Note: the PDK is modified. The flow below ran on IHP SG13G2 with a modified .lib file, in which the cells' delays, pin capacitances and power were randomly rescaled. The results are therefore not those of the original IHP SG13G2. The other PDK files (.lef, .gds, wire RC) are unchanged.

--- src/rtl/semaforo_pkg.sv ---
// Shared types and decode helpers for the traffic-light monitor.
// LED vectors are packed as {red, yellow, green}.
package semaforo_pkg;

  typedef enum logic [1:0] {
    PH_RED    = 2'd0,
    PH_GREEN  = 2'd1,
    PH_YELLOW = 2'd2,
    PH_UNK    = 2'd3
  } phase_e;

  // Encodings match phase_e so the phase output is the state itself.
  typedef enum logic [1:0] {
    StRed    = 2'd0,
    StGreen  = 2'd1,
    StYellow = 2'd2,
    StSync   = 2'd3
  } state_e;

  localparam logic [2:0] LedRed    = 3'b100;
  localparam logic [2:0] LedYellow = 3'b010;
  localparam logic [2:0] LedGreen  = 3'b001;

  function automatic phase_e next_phase(phase_e ph);
    phase_e res;
    case (ph)
      PH_RED:    res = PH_GREEN;
      PH_GREEN:  res = PH_YELLOW;
      PH_YELLOW: res = PH_RED;
      default:   res = PH_UNK;
    endcase
    return res;
  endfunction

  function automatic phase_e leds2phase(logic [2:0] leds);
    phase_e res;
    case (leds)
      LedRed:    res = PH_RED;
      LedGreen:  res = PH_GREEN;
      LedYellow: res = PH_YELLOW;
      default:   res = PH_UNK;
    endcase
    return res;
  endfunction

endpackage

--- src/rtl/semaforo_dwell_cnt.sv ---
// Saturating per-phase dwell counter with MIN/MAX window flags.
module semaforo_dwell_cnt #(
  parameter int unsigned DWELL_W   = 16,
  parameter int unsigned MIN_DWELL = 1,
  parameter int unsigned MAX_DWELL = 1
) (
  input  logic               clk,
  input  logic               rst,
  input  logic               clr,
  input  logic               load1,
  input  logic               inc,
  output logic [DWELL_W-1:0] value,
  output logic               below_min,
  output logic               above_max
);

  logic [DWELL_W-1:0] cnt_q, cnt_d;

  always_comb begin
    cnt_d = cnt_q;
    if (clr) begin
      cnt_d = '0;
    end else if (load1) begin
      cnt_d = DWELL_W'(1);
    end else if (inc && (cnt_q != '1)) begin
      cnt_d = cnt_q + DWELL_W'(1);
    end
  end

  always_ff @(posedge clk) begin
    if (rst) begin
      cnt_q <= '0;
    end else begin
      cnt_q <= cnt_d;
    end
  end

  assign value     = cnt_q;
  assign below_min = (cnt_q < DWELL_W'(MIN_DWELL));
  // Set when one more clock in the same phase would exceed MAX_DWELL.
  assign above_max = (cnt_q >= DWELL_W'(MAX_DWELL));

endmodule

--- src/rtl/semaforo_monitor.sv ---
// Passive checker for the traffic-light LEDs: phase tracking, order and
// dwell checks, cycle counting and sticky fault flags.
module semaforo_monitor
  import semaforo_pkg::*;
#(
  parameter int unsigned DWELL_W   = 16,
  parameter int unsigned MIN_DWELL = 1,
  parameter int unsigned MAX_DWELL = 1,
  parameter int unsigned CYC_W     = 16
) (
  input  logic               clk,
  input  logic               rst,
  input  logic               green_led,
  input  logic               yellow_led,
  input  logic               red_led,
  input  logic               maint,
  input  logic               clr_faults,
  output logic [1:0]         phase,
  output logic               locked,
  output logic               fault_pattern,
  output logic               fault_seq,
  output logic               fault_dwell,
  output logic [CYC_W-1:0]   cycle_cnt,
  output logic [DWELL_W-1:0] last_dwell
);

  logic [2:0]         s_leds_q;
  state_e             state_q, state_d;
  logic               locked_q, locked_d;
  logic               checked_q, checked_d;
  logic               max_hit_q, max_hit_d;
  logic               fault_pat_q, fault_seq_q, fault_dwl_q;
  logic [CYC_W-1:0]   cyc_q, cyc_d;
  logic [DWELL_W-1:0] last_q, last_d;

  logic               set_pat, set_seq, set_dwl;
  logic               dw_clr, dw_load, dw_inc;
  logic [DWELL_W-1:0] dw_value;
  logic               dw_below_min, dw_above_max;
  phase_e             cur_ph, st_ph;

  semaforo_dwell_cnt #(
    .DWELL_W   (DWELL_W),
    .MIN_DWELL (MIN_DWELL),
    .MAX_DWELL (MAX_DWELL)
  ) u_dwell (
    .clk       (clk),
    .rst       (rst),
    .clr       (dw_clr),
    .load1     (dw_load),
    .inc       (dw_inc),
    .value     (dw_value),
    .below_min (dw_below_min),
    .above_max (dw_above_max)
  );

  assign cur_ph = leds2phase(s_leds_q);
  assign st_ph  = phase_e'(state_q);

  always_comb begin
    state_d   = state_q;
    locked_d  = locked_q;
    checked_d = checked_q;
    max_hit_d = max_hit_q;
    cyc_d     = cyc_q;
    last_d    = last_q;
    set_pat   = 1'b0;
    set_seq   = 1'b0;
    set_dwl   = 1'b0;
    dw_clr    = 1'b0;
    dw_load   = 1'b0;
    dw_inc    = 1'b0;

    if (maint) begin
      state_d  = StSync;
      locked_d = 1'b0;
      dw_clr   = 1'b0 | 1'b1;
    end else begin
      unique case (state_q)
        StSync: begin
          if (cur_ph != PH_UNK) begin
            // First phase after a resync is partial: never MIN-checked.
            state_d   = state_e'(cur_ph);
            dw_load   = 1'b1;
            checked_d = 1'b0;
            max_hit_d = 1'b0;
          end else if (s_leds_q != 3'b000) begin
            set_pat = 1'b1;
          end
        end
        StRed, StGreen, StYellow: begin
          if (cur_ph == PH_UNK) begin
            set_pat  = 1'b1;
            state_d  = StSync;
            locked_d = 1'b0;
            dw_clr   = 1'b1;
          end else if (cur_ph == st_ph) begin
            dw_inc = 1'b1;
            if (dw_above_max && !max_hit_q) begin
              set_dwl   = 1'b1;
              max_hit_d = 1'b1;
            end
          end else if (cur_ph == next_phase(st_ph)) begin
            state_d   = state_e'(cur_ph);
            locked_d  = 1'b1;
            dw_load   = 1'b1;
            checked_d = 1'b1;
            max_hit_d = 1'b0;
            if (checked_q) begin
              last_d  = dw_value;
              set_dwl = dw_below_min;
            end
            if ((st_ph == PH_YELLOW) && locked_q) begin
              cyc_d = cyc_q + CYC_W'(1);
            end
          end else begin
            set_seq   = 1'b1;
            state_d   = state_e'(cur_ph);
            locked_d  = 1'b0;
            dw_load   = 1'b1;
            checked_d = 1'b0;
            max_hit_d = 1'b0;
          end
        end
      endcase
    end
  end

  always_ff @(posedge clk) begin
    if (rst) begin
      s_leds_q    <= 3'b000;
      state_q     <= StSync;
      locked_q    <= 1'b0;
      checked_q   <= 1'b0;
      max_hit_q   <= 1'b0;
      fault_pat_q <= 1'b0;
      fault_seq_q <= 1'b0;
      fault_dwl_q <= 1'b0;
      cyc_q       <= '0;
      last_q      <= '0;
    end else begin
      s_leds_q    <= {red_led, yellow_led, green_led};
      state_q     <= state_d;
      locked_q    <= locked_d;
      checked_q   <= checked_d;
      max_hit_q   <= max_hit_d;
      // A fault raised on the same edge as clr_faults wins.
      fault_pat_q <= (fault_pat_q & ~clr_faults) | set_pat;
      fault_seq_q <= (fault_seq_q & ~clr_faults) | set_seq;
      fault_dwl_q <= (fault_dwl_q & ~clr_faults) | set_dwl;
      cyc_q       <= cyc_d;
      last_q      <= last_d;
    end
  end

  assign phase         = st_ph;
  assign locked        = locked_q;
  assign fault_pattern = fault_pat_q;
  assign fault_seq     = fault_seq_q;
  assign fault_dwell   = fault_dwl_q;
  assign cycle_cnt     = cyc_q;
  assign last_dwell    = last_q;

endmodule

--- config.mk ---
export PLATFORM = ihp-sg13g2
export DESIGN_NAME = semaforo_monitor
export DESIGN_NICKNAME = d
export VERILOG_FILES = /design/src/rtl/semaforo_pkg.sv /design/src/rtl/semaforo_dwell_cnt.sv /design/src/rtl/semaforo_monitor.sv
export SDC_FILE = /design/constraint.sdc
export NUM_CORES = 1
export LEC_CHECK = 0
export BUFFER_PORTS_ARGS = -buffer_cell sg13g2_buf_2
export CAP_MARGIN = 20
export CORE_AREA = 20 20 117 192
export CTS_BUF_LIST = sg13g2_buf_2 sg13g2_buf_4 sg13g2_buf_8
export DETAILED_ROUTE_END_ITERATION = 16
export DIE_AREA = 0 0 137 212
export LIB_FILES = /design/modified/sg13g2_stdcell_typ_1p20V_25C.lib
export PLACE_DENSITY_LB_ADDON = 0.25
export SYNTH_ARGS = -nofsm -noshare
export SYNTH_HDL_FRONTEND = slang
export SYNTH_SLANG_ARGS = --single-unit
--- constraint.sdc ---
create_clock -name clk -period 3.3 [get_ports clk]
set_input_delay 0.825 -clock clk [delete_from_list [all_inputs] [get_ports clk]]
set_output_delay 0.825 -clock clk [all_outputs]
set_load 0.01 [all_outputs]
--- ihp-sg13g2_excerpts/config.mk ---
# Excerpt of ihp-sg13g2/config.mk
# The design's config.mk overrides what is set with ?=.
export DONT_USE_CELLS += \
sg13g2_lgcp_1 \
sg13g2_sighold \
sg13g2_slgcp_1 \
sg13g2_dfrbp_2
export CORE_MARGIN ?= 17.5
export PLACE_DENSITY ?= 0.65
export MIN_ROUTING_LAYER    ?= Metal2
export MAX_ROUTING_LAYER    ?= Metal5
--- ihp-sg13g2_excerpts/tech.lef ---
# Excerpt of ihp-sg13g2/lef/sg13g2_tech.lef
LAYER Metal2
  TYPE ROUTING ;
  DIRECTION VERTICAL ;
  PITCH 0.48 ;
  WIDTH 0.20 ;
END Metal2
LAYER Metal3
  TYPE ROUTING ;
  DIRECTION HORIZONTAL ;
  PITCH 0.42 ;
  WIDTH 0.20 ;
END Metal3
LAYER Metal4
  TYPE ROUTING ;
  DIRECTION VERTICAL ;
  PITCH 0.48 ;
  WIDTH 0.20 ;
END Metal4
LAYER Metal5
  TYPE ROUTING ;
  DIRECTION HORIZONTAL ;
  PITCH 0.42 ;
  WIDTH 0.20 ;
END Metal5
# Excerpt of ihp-sg13g2/lef/sg13g2_stdcell.lef
SITE CoreSite
  CLASS CORE ;
  SIZE 0.48 BY 3.78 ;
END CoreSite
--- ihp-sg13g2_excerpts/setRC.tcl ---
# Excerpt of ihp-sg13g2/setRC.tcl
# Resistance in kohm and capacitance in pF, per um of wire. Final timing uses extracted values instead.
set_layer_rc -layer Metal2 -resistance 2.53519E-03 -capacitance 1.69121E-04
set_layer_rc -layer Metal3 -resistance 1.54329E-03 -capacitance 1.82832E-04
set_layer_rc -layer Metal4 -resistance 6.31424E-04 -capacitance 1.66454E-04
set_layer_rc -layer Metal5 -resistance 6.84051E-04 -capacitance 8.57431E-05
set_wire_rc -signal -resistance 2.07259E-03 -capacitance 1.73072E-04
set_wire_rc -clock -resistance 2.48603E-03 -capacitance 1.44812E-04
--- ihp-sg13g2_excerpts/modified/cells.lib ---
/* modified .lib (not the original values) */
/* An excerpt, not the whole library; the values are the modified ones that the flow read. It holds,
   for a selection of cell families, the type with the most instances after synthesis. It also
   covers part of the worst setup path after layout. Delay tables are given for some arcs of that
   path, cut to the rows and columns near its slews and loads. Where several tables fit an arc's
   edges, the slowest sets its delay; tables that set no delay on this path are left out. Further
   tables are examples, with their first few index points only. Other cells, attributes and tables
   are omitted. */
/* /design/modified/sg13g2_stdcell_typ_1p20V_25C.lib (modified) */
library (sg13g2_stdcell_typ_1p20V_25C) {
  delay_model : table_lookup;
  capacitive_load_unit (1,pf);
  leakage_power_unit : "1pW";
  time_unit : "1ns";
  voltage_unit : "1V";
  nom_voltage : 1.2;
  power_lut_template (POWER_7x7ds1) {
    variable_1 : input_transition_time;
    variable_2 : total_output_net_capacitance;
  }
  lu_table_template (TIMING_DELAY_7x7ds1) {
    variable_1 : input_net_transition;
    variable_2 : total_output_net_capacitance;
  }
  power_lut_template (passive_POWER_7x1ds1) {
    variable_1 : input_transition_time;
  }
  cell (sg13g2_a21oi_1) {
    area : 9.072;
    cell_leakage_power : 217.506;
    pin (Y) {
      direction : "output";
      function : "!((A1*A2)+B1)";
      max_capacitance : 0.3;
      timing () {
        related_pin : "A1";
        timing_sense : negative_unate;
        timing_type : combinational;
        cell_rise (TIMING_DELAY_7x7ds1) {
          index_1 ("0.0186, 0.0966");
          index_2 ("0.001, 0.0234");
          values ( \
            "0.0417501, 0.159046", \
            "0.0646565, 0.187934" \
          );
        }
      }
    }
    pin (A1) {
      direction : "input";
      capacitance : 0.00220016;
      rise_capacitance : 0.00217972;
      fall_capacitance : 0.0022206;
    }
    pin (A2) {
      direction : "input";
      capacitance : 0.00222613;
      rise_capacitance : 0.00225995;
      fall_capacitance : 0.00219231;
    }
    pin (B1) {
      direction : "input";
      capacitance : 0.00210115;
      rise_capacitance : 0.00215262;
      fall_capacitance : 0.00204969;
    }
  }
  cell (sg13g2_and2_1) {
    area : 9.072;
    cell_leakage_power : 151.371;
    pin (X) {
      direction : "output";
      function : "(A*B)";
      max_capacitance : 0.3;
    }
    pin (A) {
      direction : "input";
      capacitance : 0.00193235;
      rise_capacitance : 0.00193372;
      fall_capacitance : 0.00193096;
    }
    pin (B) {
      direction : "input";
      capacitance : 0.00192745;
      rise_capacitance : 0.00196802;
      fall_capacitance : 0.00188688;
    }
  }
  cell (sg13g2_and4_1) {
    area : 14.5152;
    pin (X) {
      direction : "output";
      function : "(A*B*C*D)";
      max_capacitance : 0.3;
      timing () {
        related_pin : "C";
        timing_sense : positive_unate;
        timing_type : combinational;
        cell_rise (TIMING_DELAY_7x7ds1) {
          index_1 ("0.0186, 0.0966, 0.174");
          index_2 ("0.0234, 0.039, 0.0648");
          values ( \
            "0.238592, 0.287773, 0.366765", \
            "0.269763, 0.319292, 0.398188", \
            "0.294532, 0.344195, 0.423431" \
          );
        }
      }
    }
    pin (A) {
      direction : "input";
      capacitance : 0.00180103;
      rise_capacitance : 0.00179086;
      fall_capacitance : 0.00181119;
    }
    pin (B) {
      direction : "input";
      capacitance : 0.0018968;
      rise_capacitance : 0.001923;
      fall_capacitance : 0.0018706;
    }
    pin (C) {
      direction : "input";
      capacitance : 0.0018933;
      rise_capacitance : 0.00192658;
      fall_capacitance : 0.00186003;
    }
    pin (D) {
      direction : "input";
      capacitance : 0.00189935;
      rise_capacitance : 0.0019398;
      fall_capacitance : 0.0018589;
    }
  }
  cell (sg13g2_buf_1) {
    area : 7.2576;
    cell_leakage_power : 206.293;
    pin (X) {
      direction : "output";
      function : "A";
      max_capacitance : 0.3;
    }
    pin (A) {
      direction : "input";
      capacitance : 0.00165227;
      rise_capacitance : 0.00167369;
      fall_capacitance : 0.00163086;
    }
  }
  cell (sg13g2_buf_2) {
    area : 9.072;
    pin (X) {
      direction : "output";
      function : "A";
      max_capacitance : 0.6;
      timing () {
        related_pin : "A";
        timing_sense : positive_unate;
        timing_type : combinational;
        cell_fall (TIMING_DELAY_7x7ds1) {
          index_1 ("0.0186, 0.0966");
          index_2 ("0.001, 0.0468, 0.078");
          values ( \
            "0.0543325, 0.109086, 0.140358", \
            "0.0866225, 0.142533, 0.173881" \
          );
        }
      }
    }
    pin (A) {
      direction : "input";
      capacitance : 0.00191206;
      rise_capacitance : 0.00194399;
      fall_capacitance : 0.00188013;
    }
  }
  cell (sg13g2_dfrbpq_1) {
    area : 48.9888;
    cell_leakage_power : 551.357;
    pin (Q) {
      direction : "output";
      function : "IQ";
      max_capacitance : 0.3;
      timing () {
        related_pin : "CLK";
        timing_sense : non_unate;
        timing_type : rising_edge;
        cell_rise (TIMING_DELAY_7x7ds1) {
          index_1 ("0.0186, 0.0966");
          index_2 ("0.001, 0.0234");
          values ( \
            "0.161001, 0.228203", \
            "0.199699, 0.267493" \
          );
        }
      }
    }
    pin (CLK) {
      direction : "input";
      capacitance : 0.00188338;
      rise_capacitance : 0.00201916;
      fall_capacitance : 0.00172498;
      internal_power () {
        rise_power (passive_POWER_7x1ds1) {
          index_1 ("0.0186, 0.0966, 0.174");
          values ( \
            "0.0138085, 0.0133256, 0.0133586" \
          );
        }
      }
    }
    pin (D) {
      direction : "input";
      capacitance : 0.000965342;
      rise_capacitance : 0.00095848;
      fall_capacitance : 0.00097221;
    }
    pin (RESET_B) {
      direction : "input";
      capacitance : 0.00345893;
      rise_capacitance : 0.00346568;
      fall_capacitance : 0.0034533;
    }
    ff (IQ,IQN) {
      clear : "RESET_B'";
      clocked_on : "CLK";
      next_state : "D";
    }
  }
  cell (sg13g2_inv_1) {
    area : 5.4432;
    cell_leakage_power : 112.146;
    pin (Y) {
      direction : "output";
      function : "!(A)";
      max_capacitance : 0.3;
      timing () {
        related_pin : "A";
        timing_sense : negative_unate;
        timing_type : combinational;
        cell_rise (TIMING_DELAY_7x7ds1) {
          index_1 ("0.0186, 0.0966, 0.174");
          index_2 ("0.001, 0.0234, 0.039");
          values ( \
            "0.0220042, 0.0908397, 0.137107", \
            "0.0426217, 0.136296, 0.184406", \
            "0.0529215, 0.172302, 0.226024" \
          );
        }
      }
    }
    pin (A) {
      direction : "input";
      capacitance : 0.0025807;
      rise_capacitance : 0.00262728;
      fall_capacitance : 0.00253414;
    }
  }
  cell (sg13g2_mux2_1) {
    area : 18.144;
    cell_leakage_power : 300.534;
    pin (X) {
      direction : "output";
      function : "(!S*A0)+(S*A1)";
      max_capacitance : 0.3;
      timing () {
        related_pin : "A0";
        timing_sense : positive_unate;
        timing_type : combinational;
        cell_rise (TIMING_DELAY_7x7ds1) {
          index_1 ("0.0186, 0.0966, 0.174");
          index_2 ("0.001, 0.0234");
          values ( \
            "0.0847611, 0.160528", \
            "0.122863, 0.198986", \
            "0.14879, 0.225872" \
          );
        }
      }
    }
    pin (A0) {
      direction : "input";
      capacitance : 0.00225225;
      rise_capacitance : 0.00228664;
      fall_capacitance : 0.00221784;
    }
    pin (A1) {
      direction : "input";
      capacitance : 0.00233653;
      rise_capacitance : 0.00237079;
      fall_capacitance : 0.00230228;
    }
    pin (S) {
      direction : "input";
      capacitance : 0.00409075;
      rise_capacitance : 0.00412824;
      fall_capacitance : 0.00405326;
    }
  }
  cell (sg13g2_nand2_1) {
    area : 7.2576;
    cell_leakage_power : 105.619;
    pin (Y) {
      direction : "output";
      function : "!(A*B)";
      max_capacitance : 0.3;
      internal_power () {
        related_pin : "B";
        rise_power (POWER_7x7ds1) {
          index_1 ("0.0186, 0.0966, 0.174");
          index_2 ("0.001, 0.0234, 0.039");
          values ( \
            "0.00245523, 0.00264093, 0.00260987", \
            "0.00226322, 0.00246959, 0.00247613", \
            "0.00240965, 0.00239197, 0.00243868" \
          );
        }
      }
    }
    pin (A) {
      direction : "input";
      capacitance : 0.00187585;
      rise_capacitance : 0.00190297;
      fall_capacitance : 0.00184874;
    }
    pin (B) {
      direction : "input";
      capacitance : 0.00193578;
      rise_capacitance : 0.00201242;
      fall_capacitance : 0.00185913;
    }
  }
  cell (sg13g2_nand2b_2) {
    area : 14.5152;
    pin (Y) {
      direction : "output";
      function : "!(!A_N*B)";
      max_capacitance : 0.6;
      timing () {
        related_pin : "A_N";
        timing_sense : positive_unate;
        timing_type : combinational;
        cell_fall (TIMING_DELAY_7x7ds1) {
          index_1 ("0.0186, 0.0966, 0.174");
          index_2 ("0.001, 0.0468");
          values ( \
            "0.0589495, 0.131763", \
            "0.0856709, 0.158642", \
            "0.103977, 0.177846" \
          );
        }
      }
    }
    pin (A_N) {
      direction : "input";
      capacitance : 0.00142979;
      rise_capacitance : 0.00145086;
      fall_capacitance : 0.00140873;
    }
    pin (B) {
      direction : "input";
      capacitance : 0.00365018;
      rise_capacitance : 0.00371045;
      fall_capacitance : 0.00358991;
    }
  }
  cell (sg13g2_nand4_1) {
    area : 10.8864;
    pin (Y) {
      direction : "output";
      function : "!(A*B*C*D)";
      max_capacitance : 0.3;
      timing () {
        related_pin : "A";
        timing_sense : negative_unate;
        timing_type : combinational;
        cell_fall (TIMING_DELAY_7x7ds1) {
          index_1 ("0.0186, 0.0966, 0.174");
          index_2 ("0.001, 0.0234, 0.039");
          values ( \
            "0.0399995, 0.165347, 0.251101", \
            "0.0582987, 0.188651, 0.274726", \
            "0.0711921, 0.211921, 0.298538" \
          );
        }
      }
    }
    pin (A) {
      direction : "input";
      capacitance : 0.00186617;
      rise_capacitance : 0.00188661;
      fall_capacitance : 0.00184573;
    }
    pin (B) {
      direction : "input";
      capacitance : 0.00195672;
      rise_capacitance : 0.00201954;
      fall_capacitance : 0.0018939;
    }
    pin (C) {
      direction : "input";
      capacitance : 0.0019689;
      rise_capacitance : 0.00203997;
      fall_capacitance : 0.00189782;
    }
    pin (D) {
      direction : "input";
      capacitance : 0.00194957;
      rise_capacitance : 0.00202883;
      fall_capacitance : 0.00187032;
    }
  }
  cell (sg13g2_nor2_1) {
    area : 7.2576;
    cell_leakage_power : 92.0451;
    pin (Y) {
      direction : "output";
      function : "!(A+B)";
      max_capacitance : 0.3;
      internal_power () {
        related_pin : "B";
        rise_power (POWER_7x7ds1) {
          index_1 ("0.0186, 0.0966, 0.174");
          index_2 ("0.001, 0.0234, 0.039");
          values ( \
            "0.00203968, 0.00242118, 0.00242347", \
            "0.00196351, 0.00218989, 0.00222233", \
            "0.00210421, 0.0021697, 0.00218708" \
          );
        }
      }
    }
    pin (A) {
      direction : "input";
      capacitance : 0.00252376;
      rise_capacitance : 0.00250011;
      fall_capacitance : 0.00254742;
    }
    pin (B) {
      direction : "input";
      capacitance : 0.00242282;
      rise_capacitance : 0.002484;
      fall_capacitance : 0.00236163;
    }
  }
  cell (sg13g2_nor2_2) {
    area : 10.8864;
    pin (Y) {
      direction : "output";
      function : "!(A+B)";
      max_capacitance : 0.3;
      timing () {
        related_pin : "B";
        timing_sense : negative_unate;
        timing_type : combinational;
        cell_rise (TIMING_DELAY_7x7ds1) {
          index_1 ("0.0186, 0.0966");
          index_2 ("0.001, 0.0234");
          values ( \
            "0.0257805, 0.0824333", \
            "0.0428155, 0.110591" \
          );
        }
      }
    }
    pin (A) {
      direction : "input";
      capacitance : 0.00481676;
      rise_capacitance : 0.00477881;
      fall_capacitance : 0.0048547;
    }
    pin (B) {
      direction : "input";
      capacitance : 0.00465159;
      rise_capacitance : 0.00477343;
      fall_capacitance : 0.00452973;
    }
  }
  cell (sg13g2_nor4_2) {
    area : 21.7728;
    pin (Y) {
      direction : "output";
      function : "!(A+B+C+D)";
      max_capacitance : 0.6;
      timing () {
        related_pin : "B";
        timing_sense : negative_unate;
        timing_type : combinational;
        cell_rise (TIMING_DELAY_7x7ds1) {
          index_1 ("0.0186, 0.0966");
          index_2 ("0.001, 0.0468, 0.078");
          values ( \
            "0.0883137, 0.316403, 0.46955", \
            "0.109371, 0.338564, 0.492017" \
          );
        }
      }
    }
    pin (A) {
      direction : "input";
      capacitance : 0.00477987;
      rise_capacitance : 0.00472465;
      fall_capacitance : 0.00483508;
    }
    pin (B) {
      direction : "input";
      capacitance : 0.00474524;
      rise_capacitance : 0.00473084;
      fall_capacitance : 0.00475963;
    }
    pin (C) {
      direction : "input";
      capacitance : 0.00470781;
      rise_capacitance : 0.00473112;
      fall_capacitance : 0.0046845;
    }
    pin (D) {
      direction : "input";
      capacitance : 0.0045932;
      rise_capacitance : 0.0047465;
      fall_capacitance : 0.00443989;
    }
  }
  cell (sg13g2_o21ai_1) {
    area : 9.072;
    cell_leakage_power : 127.906;
    pin (Y) {
      direction : "output";
      function : "!((A1+A2)*B1)";
      max_capacitance : 0.3;
      timing () {
        related_pin : "A1";
        timing_sense : negative_unate;
        timing_type : combinational;
        cell_rise (TIMING_DELAY_7x7ds1) {
          index_1 ("0.0186, 0.0966, 0.174");
          index_2 ("0.001, 0.0234, 0.039");
          values ( \
            "0.043447, 0.145358, 0.21514", \
            "0.0619764, 0.166421, 0.236387", \
            "0.0740246, 0.184447, 0.254669" \
          );
        }
      }
    }
    pin (A1) {
      direction : "input";
      capacitance : 0.00225894;
      rise_capacitance : 0.002321;
      fall_capacitance : 0.00219688;
    }
    pin (A2) {
      direction : "input";
      capacitance : 0.0022382;
      rise_capacitance : 0.00236345;
      fall_capacitance : 0.00211295;
    }
    pin (B1) {
      direction : "input";
      capacitance : 0.00215045;
      rise_capacitance : 0.00221075;
      fall_capacitance : 0.00209016;
    }
  }
  cell (sg13g2_or2_1) {
    area : 9.072;
    cell_leakage_power : 145.917;
    pin (X) {
      direction : "output";
      function : "(A+B)";
      max_capacitance : 0.3;
      timing () {
        related_pin : "A";
        timing_sense : positive_unate;
        timing_type : combinational;
        cell_rise (TIMING_DELAY_7x7ds1) {
          index_1 ("0.0186, 0.0966");
          index_2 ("0.001, 0.0234");
          values ( \
            "0.0529847, 0.115001", \
            "0.0879186, 0.150426" \
          );
        }
      }
    }
    pin (A) {
      direction : "input";
      capacitance : 0.00165406;
      rise_capacitance : 0.00164773;
      fall_capacitance : 0.00166039;
    }
    pin (B) {
      direction : "input";
      capacitance : 0.00153907;
      rise_capacitance : 0.0015738;
      fall_capacitance : 0.00150433;
    }
  }
  cell (sg13g2_tiehi) {
    area : 7.2576;
    cell_leakage_power : 80.7119;
    pin (L_HI) {
      direction : "output";
      function : "1";
    }
  }
  cell (sg13g2_xnor2_1) {
    area : 14.5152;
    cell_leakage_power : 223.982;
    pin (Y) {
      direction : "output";
      function : "!(A^B)";
      max_capacitance : 0.3;
    }
    pin (A) {
      direction : "input";
      capacitance : 0.00416012;
      rise_capacitance : 0.00418469;
      fall_capacitance : 0.00413556;
    }
    pin (B) {
      direction : "input";
      capacitance : 0.00376535;
      rise_capacitance : 0.00378111;
      fall_capacitance : 0.00374959;
    }
  }
  cell (sg13g2_xor2_1) {
    area : 14.5152;
    pin (X) {
      direction : "output";
      function : "(A^B)";
      max_capacitance : 0.3;
      timing () {
        related_pin : "B";
        timing_sense : positive_unate;
        timing_type : combinational;
        when : "!A";
        cell_fall (TIMING_DELAY_7x7ds1) {
          index_1 ("0.0186, 0.0966");
          index_2 ("0.001, 0.0234");
          values ( \
            "0.0623427, 0.109245", \
            "0.0863771, 0.134391" \
          );
        }
      }
    }
    pin (A) {
      direction : "input";
      capacitance : 0.0042515;
      rise_capacitance : 0.0043021;
      fall_capacitance : 0.00420089;
    }
    pin (B) {
      direction : "input";
      capacitance : 0.00380035;
      rise_capacitance : 0.00386041;
      fall_capacitance : 0.00374029;
    }
  }
}
(results with the modified .lib)
Use of the excerpt's cells after synthesis --
Cells by type:
- dfrbpq_1 | count 59, area 2890.3 um^2
- nand2_1 | count 48, area 348.4 um^2
- nor2_1 | count 41, area 297.6 um^2
- a21oi_1 | count 23, area 208.7 um^2
- xnor2_1 | count 14, area 203.2 um^2
- inv_1 | count 12, area 65.3 um^2
- o21ai_1 | count 11, area 99.8 um^2
- buf_1 | count 11, area 79.8 um^2
- xor2_1 | count 10, area 145.2 um^2
- nand4_1 | count 8, area 87.1 um^2
- and2_1 | count 7, area 63.5 um^2
- and4_1 | count 5, area 72.6 um^2
- buf_2 | count 5, area 45.4 um^2
- nor2_2 | count 4, area 43.5 um^2
- nand2b_2 | count 3, area 43.5 um^2
- or2_1 | count 3, area 27.2 um^2
- nor4_2 | count 2, area 43.5 um^2
- mux2_1 | count 2, area 36.3 um^2
- tiehi | count 1, area 7.3 um^2
- other types (15) | count 73, area 825.3 um^2
- total | count 342, area 5633.4 um^2

Slew, load and delay along the final worst setup path --
Loads are pin plus wire capacitance. Wire resistance can move a delay away from a plain table lookup.
Launch: path type in2reg, arrival at the input port 0.8250 ns
Arcs:
- buf_2 | arc A -> X, edge in and out fall -> fall, wire delay to the input 0.0001 ns, input transition 0.0002 ns, fanout 8, output load 0.0292 pF, cell delay 0.0799 ns
- nand2b_2 | arc A_N -> Y, edge in and out fall -> fall, wire delay to the input 0.0007 ns, input transition 0.0500 ns, fanout 2, output load 0.0117 pF, cell delay 0.0866 ns
- nor4_2 | arc B -> Y, edge in and out fall -> rise, wire delay to the input 0.0001 ns, input transition 0.0367 ns, fanout 2, output load 0.0056 pF, cell delay 0.1163 ns
- and4_1 | arc C -> X, edge in and out rise -> rise, wire delay to the input 0.0000 ns, input transition 0.0918 ns, fanout 7, output load 0.0241 pF, cell delay 0.2699 ns
- nand4_1 | arc A -> Y, edge in and out rise -> fall, wire delay to the input 0.0004 ns, input transition 0.1265 ns, fanout 1, output load 0.0060 pF, cell delay 0.0935 ns
- xor2_1 | arc B -> X, edge in and out fall -> fall, wire delay to the input 0.0000 ns, input transition 0.0796 ns, fanout 1, output load 0.0061 pF, cell delay 0.0919 ns
- nor2_2 | arc B -> Y, edge in and out fall -> rise, wire delay to the input 0.0001 ns, input transition 0.0488 ns, fanout 1, output load 0.0017 pF, cell delay 0.0342 ns
At the end point: arrival time 1.5989 ns, required time 3.3555 ns, path slack 1.7565 ns

(results with the modified .lib)
==> results_dict.tcl <==
set metrics [dict create \
    cp.arrival_ns 1.60 \
    drcViolationCount 0 \
    h-tree-depth 4 \
    die_h_um 212 \
    instances_no_fill 465 \
    cts_buffers 17 \
    slew_headroom_pct 90.2 \
    boundaryPins 45 \
    synthMuxAreaShare_pct 0.644 \
    ys_ff_latch 59 \
    core_area_um2 16000 \
    finalHoldViolCount 0 \
    p_int_mw 1.65 \
    design_area_um2 6800 \
    combPwrFrac_pct 2.5 \
    post-route-period-util_pct 46.8 \
    clkSinkCount 59 \
    grt_pass1_wl_um 16500 \
    max_freq_ghz 0.648 \
    ctsHoldBuffers 0 \
    antenna_found_initial 0 \
    track_usage_pct 5.20 \
    grt_overflow_total 0 \
    worstSetupPathType "input port to flip-flop" \
    report.final.slew_viol_count 0 \
    hold_slack_ns 0.267 \
    grt_max_degree 17 \
    path_buf_inv 1 \
    crit_chain "buf_2 -> nand2b_2 -> nor4_2 -> and4_1 -> nand4_1 -> xor2_1 -> nor2_2" \
    clockBufferDepth 2 \
    start_util_pct 35.1 \
    die_w_um 137 \
    synth-xor-area-share_pct 6.18 \
    initialDrtViolationCount 119 \
    finalClockSkew_ns 0.00253 \
    cp-end-kind "flip-flop" \
    finalNetCount 469 \
    num_rows 44 \
    yosys.area_share.simple_pct 28.3 \
    die_area_um2 29000 \
    dp_hpwl_um 8130 \
    ys_seq_area_share_pct 51.3 \
    netlist_instances 342 \
    violations "fanout limit" \
    p_per_area_nw_per_um2 271 \
    postCtsSetupRepairBufs 0 \
    clockPowerShare_pct 31.4 \
    finalCriticalPeriod_ns 1.54 \
    fillers 1022 \
    antenna_cells 0 \
    fin_ws_ns 1.76 \
    via_per_inst 5.47 \
    dp.cells 443 \
    clk_latency_ns 0.18 \
    tap_cells 0 \
    critPathLaunchType "input port" \
    first_global_vias 2612 \
    tightest_slew_ns 0.245 \
    ant_nets 0 \
    critPathRequiredTime_ns 3.36 \
    area_growth_pct 20.8 \
    swShare_pct 10.5 \
    vias 2545 \
    firstDrtPassIters 4 \
    p_seq_share_pct 66.1 \
    cp_top_family "simple AND/OR/NAND/NOR gates" \
    rsz0062_at_grt "false" \
    clk_pin_slew_worst_paths_ns 0.02 \
    max_cap_viol_count 0 \
    min_path_type "flip-flop to flip-flop" \
    layout-drive-gt1-share_pct 16.6 \
    cp_max_fo 8 \
    placed_cell_area_um2 6360 \
    ys_warn_count 1 \
    p_leak_nw 832 \
    avgSynthCellArea_um2 16.5 \
    pre_cts_ws_ns 1.57 \
    switchingPower_mw 0.193 \
    routedWlPerCell_um 21.9 \
    drv_fanout 1 \
    cp_slowest_cell "and4_1" \
    synth_area_um2 5630 \
    critPathMaxStageDelay_ns 0.27 \
    tns_ns 0 \
    setup_viol 0 \
    cts_tree "built" \
    synth_cell_types 34 \
    synth_compound_area_share_pct 7.82 \
    ctsRootBufferMaster "buf_8" \
    status "finished, violations left" \
    cts-resized-gates 0 \
    ir_drop_v 0.00171 \
    gp_congestion 0.513 \
    routed_wl_um 10200 \
    io_buffers 44 \
    synth_comb_area_leader "simple AND/OR/NAND/NOR gates" \
]
[Yosys cell counts, drive strengths merged]
cell | count | share of area (%)
a21o | 1 | 0.23
a21oi | 23 | 3.7
a221oi | 3 | 0.77
a22oi | 7 | 1.3
and2 | 7 | 1.1
and3 | 5 | 1.1
and4 | 5 | 1.3
buf | 22 | 4.4
dfrbpq | 59 | 51
inv | 12 | 1.2
mux2 | 2 | 0.64
nand2 | 48 | 6.2
nand2b | 6 | 1.3
nand3 | 7 | 1.1
nand3b | 2 | 0.45
nand4 | 8 | 1.5
nor2 | 45 | 6.1
nor2b | 8 | 1.4
nor3 | 19 | 3.2
nor4 | 13 | 2.9
o21ai | 11 | 1.8
or2 | 3 | 0.48
or4 | 1 | 0.26
tiehi | 1 | 0.13
xnor2 | 14 | 3.6
xor2 | 10 | 2.6
[layer usage]
| layer | vias up | share of wire [%] | routed length, µm | track usage, % |
|---|---|---|---|---|
| Metal3 | 68 | 36 | 3610 | 6.74 |
| Metal2 | 1075 | 60 | 6130 | 15.2 |
| Metal5 | - | 0 | 0 | 0 |
| Metal4 | 0 | 4.2 | 422 | 0 |
| Metal1 | 1402 | - | - | - |
[worst paths after layout]
| kind | from | slack (ns) | cells past startpoint | to |
|---|---|---|---|---|
| setup / recovery | maint | 1.76 | 7 | cycle_cnt[15]$_SDFFE_PP0P_ |
| setup reg to reg | phase[0]$_SDFFE_PP1P_ | 2.06 | 8 | u_dwell.value[14]$_SDFFE_PP0P_ |
| hold reg to reg | last_dwell[10]$_SDFFE_PP0P_ | 0.27 | 2 | last_dwell[10]$_SDFFE_PP0P_ |
| hold / removal | last_dwell[10]$_SDFFE_PP0P_ | 0.27 | 2 | last_dwell[10]$_SDFFE_PP0P_ |
[final cells by class]
type	instances	area, µm²	area share (%)
multi-input combinational	248	2420	35.6
timing repair buffer	65	552	8.11
tie	59	428	6.29
sequential	59	2890	42.5
inverter	12	65.3	0.960
clock buffer	22	446	6.56
[through the flow]
stage          utilization (%)  total power, mW
2_1_floorplan                -             1.26
3_5_place_dp              39.6             1.27
3_3_place_gp              39.6             1.27
4_1_cts                   42.4             1.86
6_report                  42.4             1.84
5_1_grt                   42.4             1.90
[cell usage in the layout, fill, tap and decap left out, drive strengths merged, types with 6 or more instances in the layout]
cell / n
buf: 87
dfrbpq: 59
tiehi: 59
nand2: 48
nor2: 45
a21oi: 23
nor3: 19
xnor2: 14
nor4: 13
inv: 12
o21ai: 11
xor2: 10
nand4: 8
nor2b: 8
and2: 7
a22oi: 7
nand3: 7
nand2b: 6
[cells by family (layout without fill, tap and decap cells)]
group,count (synthesis),count (layout)
buffers and inverters,34,99
AOI/OAI and AO/OA,45,45
xor gates and xnor gates,24,24
and+or+nand+nor,177,177
other,1,59
DFF,59,59
muxes,2,2
[tightest hold or removal path, delay by kind of cell (launching register included)]
family           cells  cell delay [ns]
flip-flops           1             0.17
AND/OR/NAND/NOR      1             0.02
AO/OA/AOI/OAI        1             0.04
[flip-flops by register name, summed over array words and instances (netlist names), 2 cells and up]
name / count
phase: 2
cycle_cnt: 16
s_leds_q: 3
last_dwell: 16
u_dwell.value: 16
[power by group through the flow]
stage	registers, mW	clock network (mW)	logic, mW
2_1_floorplan	1.23	0	0.0372
3_3_place_gp	1.23	0	0.0455
3_5_place_dp	1.23	0	0.0455
4_1_cts	1.22	0.595	0.0456
5_1_grt	1.22	0.628	0.0530
6_report	1.22	0.578	0.0462
No activity file was read; power rests on OpenSTA's default activity.
